===== config.mk =====
export PLATFORM = ihp-sg13g2
export DESIGN_NAME = pc_unit
export DESIGN_NICKNAME = d
export VERILOG_FILES = /design/src/rtl/pc_unit_pkg.sv /design/src/rtl/pc_next_mux.sv /design/src/rtl/pc_unit.sv
export SDC_FILE = /design/constraint.sdc
export NUM_CORES = 1
export LEC_CHECK = 0
export ABC_AREA = 0
export BUFFER_PORTS_ARGS = -buffer_cell sg13g2_buf_2
export CAP_MARGIN = 20
export CORE_UTILIZATION = 40
export CTS_CLUSTER_DIAMETER = 60
export DETAILED_ROUTE_END_ITERATION = 10
export GPL_ROUTABILITY_DRIVEN = 0
export PLACE_DENSITY = 0.73
export SLEW_MARGIN = 15
export SYNTH_ARGS = -nofsm -noshare
export SYNTH_HDL_FRONTEND = slang
export SYNTH_SLANG_ARGS = --single-unit

===== constraint.sdc =====
create_clock -name clk -period 4 [get_ports clk]
set_clock_uncertainty 0.05 [all_clocks]
set_input_delay 0.6 -clock clk [delete_from_list [all_inputs] [get_ports clk]]
set_output_delay 0.6 -clock clk [all_outputs]
set_load 0.02 [all_outputs]

===== src/rtl/pc_unit_pkg.sv =====
// Shared FSM state and exception-cause encodings for the PC unit.
package pc_unit_pkg;

  typedef enum logic [1:0] {
    BOOT    = 2'd0,
    RUN     = 2'd1,
    HANDLER = 2'd2
  } pc_state_e;

  localparam logic [1:0] CAUSE_NONE     = 2'd0;
  localparam logic [1:0] CAUSE_EXT      = 2'd1;
  localparam logic [1:0] CAUSE_MISALIGN = 2'd2;

endpackage


===== src/rtl/pc_next_mux.sv =====
// Next-PC priority select: exception > eret > stall > jump > branch > sequential,
// with misaligned jump/branch targets converted into an exception.
module pc_next_mux
  import pc_unit_pkg::*;
#(
  parameter int               WIDTH      = 32,
  parameter logic [WIDTH-1:0] EXC_VEC    = WIDTH'(32'h0000_0080),
  parameter int               ALIGN_BITS = 2
) (
  input  logic [WIDTH-1:0] pc,
  input  logic [WIDTH-1:0] pc_seq,
  input  logic [WIDTH-1:0] epc,
  input  logic             in_handler,
  input  logic             stall,
  input  logic             branch_taken,
  input  logic [WIDTH-1:0] branch_target,
  input  logic             jump,
  input  logic [WIDTH-1:0] jump_target,
  input  logic             exc_req,
  input  logic             eret,
  output logic [WIDTH-1:0] next_pc,
  output logic             take_exc,
  output logic [1:0]       cause,
  output logic             redirect
);

  // Mask form keeps ALIGN_BITS=0 legal: the mask collapses to zero.
  localparam logic [WIDTH-1:0] ALIGN_MASK = (WIDTH'(1) << ALIGN_BITS) - WIDTH'(1);

  logic [WIDTH-1:0] target;
  logic             misaligned;

  assign target     = jump ? jump_target : branch_target;
  assign misaligned = |(target & ALIGN_MASK);

  always_comb begin
    next_pc  = pc_seq;
    take_exc = 1'b0;
    cause    = CAUSE_NONE;
    redirect = 1'b0;
    if (exc_req) begin
      next_pc  = EXC_VEC;
      take_exc = 1'b1;
      cause    = CAUSE_EXT;
      redirect = 1'b1;
    end else if (eret && in_handler) begin
      next_pc  = epc;
      redirect = 1'b1;
    end else if (stall) begin
      next_pc = pc;
    end else if (jump || branch_taken) begin
      redirect = 1'b1;
      if (misaligned) begin
        next_pc  = EXC_VEC;
        take_exc = 1'b1;
        cause    = CAUSE_MISALIGN;
      end else begin
        next_pc = target;
      end
    end
  end

endmodule


===== src/rtl/pc_unit.sv =====
// MIPS fetch-stage program counter: holds PC, applies next-PC selection,
// and records EPC/cause on exceptions.
//   state   | meaning
//   BOOT    | first cycle after reset, pc held at reset vector, not yet fetchable
//   RUN     | normal fetch
//   HANDLER | executing exception handler, eret returns to epc
module pc_unit
  import pc_unit_pkg::*;
#(
  parameter int               WIDTH      = 32,
  parameter logic [WIDTH-1:0] RESET_VEC  = '0,
  parameter logic [WIDTH-1:0] EXC_VEC    = WIDTH'(32'h0000_0080),
  parameter int               INC        = 4,
  parameter int               ALIGN_BITS = 2
) (
  input  logic             clk,
  input  logic             rst,
  input  logic             stall,
  input  logic             branch_taken,
  input  logic [WIDTH-1:0] branch_target,
  input  logic             jump,
  input  logic [WIDTH-1:0] jump_target,
  input  logic             exc_req,
  input  logic             eret,
  output logic [WIDTH-1:0] pc,
  output logic [WIDTH-1:0] pc_next_seq,
  output logic             pc_valid,
  output logic             flush,
  output logic [WIDTH-1:0] epc,
  output logic [1:0]       exc_cause,
  output logic             in_handler
);

  pc_state_e        state, state_next;
  logic [WIDTH-1:0] next_pc;
  logic             take_exc;
  logic             redirect;
  logic [1:0]       cause;
  logic             eret_take;

  assign pc_next_seq = pc + WIDTH'(INC);
  assign in_handler  = (state == HANDLER);
  assign eret_take   = in_handler && eret && !exc_req;

  pc_next_mux #(
    .WIDTH     (WIDTH),
    .EXC_VEC   (EXC_VEC),
    .ALIGN_BITS(ALIGN_BITS)
  ) u_mux (
    .pc           (pc),
    .pc_seq       (pc_next_seq),
    .epc          (epc),
    .in_handler   (in_handler),
    .stall        (stall),
    .branch_taken (branch_taken),
    .branch_target(branch_target),
    .jump         (jump),
    .jump_target  (jump_target),
    .exc_req      (exc_req),
    .eret         (eret),
    .next_pc      (next_pc),
    .take_exc     (take_exc),
    .cause        (cause),
    .redirect     (redirect)
  );

  always_comb begin
    state_next = state;
    case (state)
      BOOT:    state_next = RUN;
      RUN:     if (take_exc) state_next = HANDLER;
      HANDLER: if (!take_exc && eret_take) state_next = RUN;
      default: state_next = BOOT;
    endcase
  end

  always_ff @(posedge clk) begin
    if (!rst) begin
      state     <= BOOT;
      pc        <= RESET_VEC;
      pc_valid  <= 1'b0;
      flush     <= 1'b0;
      epc       <= '0;
      exc_cause <= CAUSE_NONE;
    end else begin
      state    <= state_next;
      pc_valid <= 1'b1;
      flush    <= 1'b0;
      // BOOT ignores every control input; PC moves only once fetch is live.
      if (state != BOOT) begin
        pc    <= next_pc;
        flush <= redirect;
        if (take_exc) begin
          epc       <= pc;
          exc_cause <= cause;
        end else if (eret_take) begin
          exc_cause <= CAUSE_NONE;
        end
      end
    end
  end

endmodule


==> results.tsv <==
metric	value	unit
status	finished with violations	
failing checks	max-fanout violations	
Die W	185.3	um
Clock power frac	39.2	%
largest fanout on the critical path	7	
clock tree root buffer cell	buf_8	
post_cts resized	0	
power share of the combinational group	14.4	%
top cell family by delay on the critical path	simple AND/OR/NAND/NOR gates	
via count	5755	
Yosys top cell area share	37.93	%
Synth area leaders	dfrbpq_1, o21ai_1, a21oi_1	
total CTS buffers	17	
Seq/Total Area, Yosys	37.93	%
Area Overhead vs Synth	29.64	%
WS Path Type	flip-flop to output pin	
RSZ-0062 raised after global routing	no	
Post-Route WL	28450	um
area of the multi-input gates	4790	um^2
hpwl dp	23120	um
Core Footprint	22080	um^2
#FFs+latches synth	70	
worst slew pin tran	0.4399	ns
fill count	1338	
CTS tree	built	
cell row count	39	
Vias/cell	6.373	
Crit path arrival time	1.97	ns
Post-DRT Antenna Nets	0	
Slew Limit Fails	0	
largest net degree at the start of global routing	17	
first-pass GRT wire length	41460	um
Reg area	3429	um^2
Max Buffers Root-to-Sink	2	
Total GRT Usage	10.91	%
Die ar.	34350	um^2
Worst setup SP type	flip-flop	
Final min period	2.624	ns
Post-synth top cells	o21ai_1, dfrbpq_1, a21oi_1, nand3_1, buf_1	
Mapped Area	9041	um^2
clk slew on worst S/H paths	0.03	ns
Syn Inst Count	646	
antenna cells	0	
# IOs	172	
fmax	381.1	MHz
Int Pwr	0.001706	W
count of cell types in the netlist	35	
static leakage	701.8	nW
Worst setup EP type	output pin	
fin cells	903	
Design Area, Final	11720	um^2
H-Tree Depth	4	
# clock sinks	70	
largest area contributor in the netlist	dfrbpq_1	
peak supply drop	6.856	mV
Die H	185.3	um
slowest CP cell	nand4_1	
Tap Count	0	
mean post-synth cell area	14.00	um^2
placed instance count	876	
DRC Markers	0	
Post-CTS Setup Inserts	0	
Max-cap violations	0	
Area after DPL	10920	um^2
final number of setup-violating endpoints	0	
Primary FF master, synth	dfrbpq_1	
Final nets	966	
final hold vios	0	
Power per Cell Area	188.4	nW/um^2
Hold Crit Class	flip-flop to flip-flop	
Post-CTS Hold Fix Bufs	0	
Setup TNS	0	ns
Net Sw Frac	22.69	%
starting density of the core	40.95	%
port bufs	171	
final worst-path cycle share	65.61	%
layout cell share with drive strength beyond 1	21.71	%
register share of total power	46.4	%
Metal2 Routed Length	13830	um
Psw	0.0005009	W
Metal3 wire length	13310	um
Iter 0 DRT Violations	514	
iteration count of the initial detailed-routing pass	4	
Metal4 wire length	1220	um
number of global-route vias before repair	5679	
DR WL/cell	31.50	um
Slew HR	82.46	%
Ys Warns	1	
count leader, synth	o21ai_1	
max-fanout violation count	1	
worst skew pair latency	0.30	ns
WP buf/inv	2	
WP data required	3.35	ns
cell breakdown of the critical path	nand4_1 > buf_1 > nor4_2 > nand3_1 > xnor2_1 > buf_2	
initial antenna violation count	0	
grt ovf	0	
CP max stage delay	0.35	ns
==> power by group through the flow <==
stage | sequential [W] | clock (W) | combinational, W
detailed placement | 0.00103 | 0 | 0.000312
global placement | 0.00103 | 0 | 0.000310
finish | 0.00103 | 0.000866 | 0.000317
global route | 0.00103 | 0.000901 | 0.000346
CTS | 0.00102 | 0.000871 | 0.000313
floorplan | 0.00103 | 0 | 0.000186
==> state kept, by name (all words and copies together), names as in the netlist <==
signal     flops
pc_valid       1
flush          1
epc           32
state          2
exc_cause      2
pc            32
==> cells in the final DEF, fill, tap and decap left out, types with 3 or more instances in the layout <==
cell type and instances:
o21ai_1 75, nand4_1 19, nor2_1 19, and2_1 11, and4_1 4, a21oi_1 64, a21o_1 19, or3_1 7
tiehi 70, nand3_1 61, dfrbpq_1 70, nand2b_1 7, nor4_1 21, buf_16 16, a22oi_1 29, xnor2_1 16
nor4_2 3, buf_1 72, and3_1 7, nand2_1 33, or2_1 12, inv_1 30, nor2b_1 5, xor2_1 8
buf_2 171, nor3_1 22, a221oi_1 20
==> tightest hold or removal path, delay by kind of cell, from the launching register on <==
kind,cells,cell delay (ns)
flip-flops,1,0.18
AO/OA/AOI/OAI,2,0.10
==> per-stage QoR <==
stage	hold slack (ns)	setup slack (ns)	power, W	utilization [%]
after CTS	0.2669	1.388	0.002209	53.09
final	0.2709	1.376	0.002208	53.09
after global routing	0.2919	1.232	0.002275	53.09
after detailed placement	0.2573	1.664	0.001344	49.45
after global placement	0.2532	1.733	0.001342	49.45
after floorplan	0.2912	2.050	0.001216	-
==> metal layers <==
metal / part of all wire (%) / vias up / track usage, %
Metal3: 47 / 228 / 18.08
Metal4: 4.3 / 9 / 0.1833
Metal2: 49 / 2679 / 26.20
Metal1: - / 2839 / -
Metal5: 0.31 / - / 0
==> logic make-up after synthesis <==
group           share of synthesized area [%]
compound gates                          23.47
xor+xnor                                3.854
buf+inv                                 9.012
flops                                   37.93
mux                                    0.4014
other cells                           0.08028
simple gates                            25.25
==> final timing paths <==
kind                            cells after the start               to         start  slack [ns]
worst max register to register                      6           pc[18]         pc[4]        2.07
worst min-delay path                                2     exc_cause[0]  exc_cause[0]        0.27
worst min register to register                      2     exc_cause[0]  exc_cause[0]        0.27
worst max-delay path                                6  pc_next_seq[18]         pc[4]        1.38
==> final cells by class <==
class | instances | share of cell area (%)
flip-flops and latches | 70 | 29.26
clock buffers | 17 | 6.393
multi-input cells | 472 | 40.87
inverters | 21 | 0.9907
clock inverters | 10 | 0.4644
repair buffers | 243 | 17.69
tie cells | 70 | 4.334
Power figures use the tool's default switching activity.
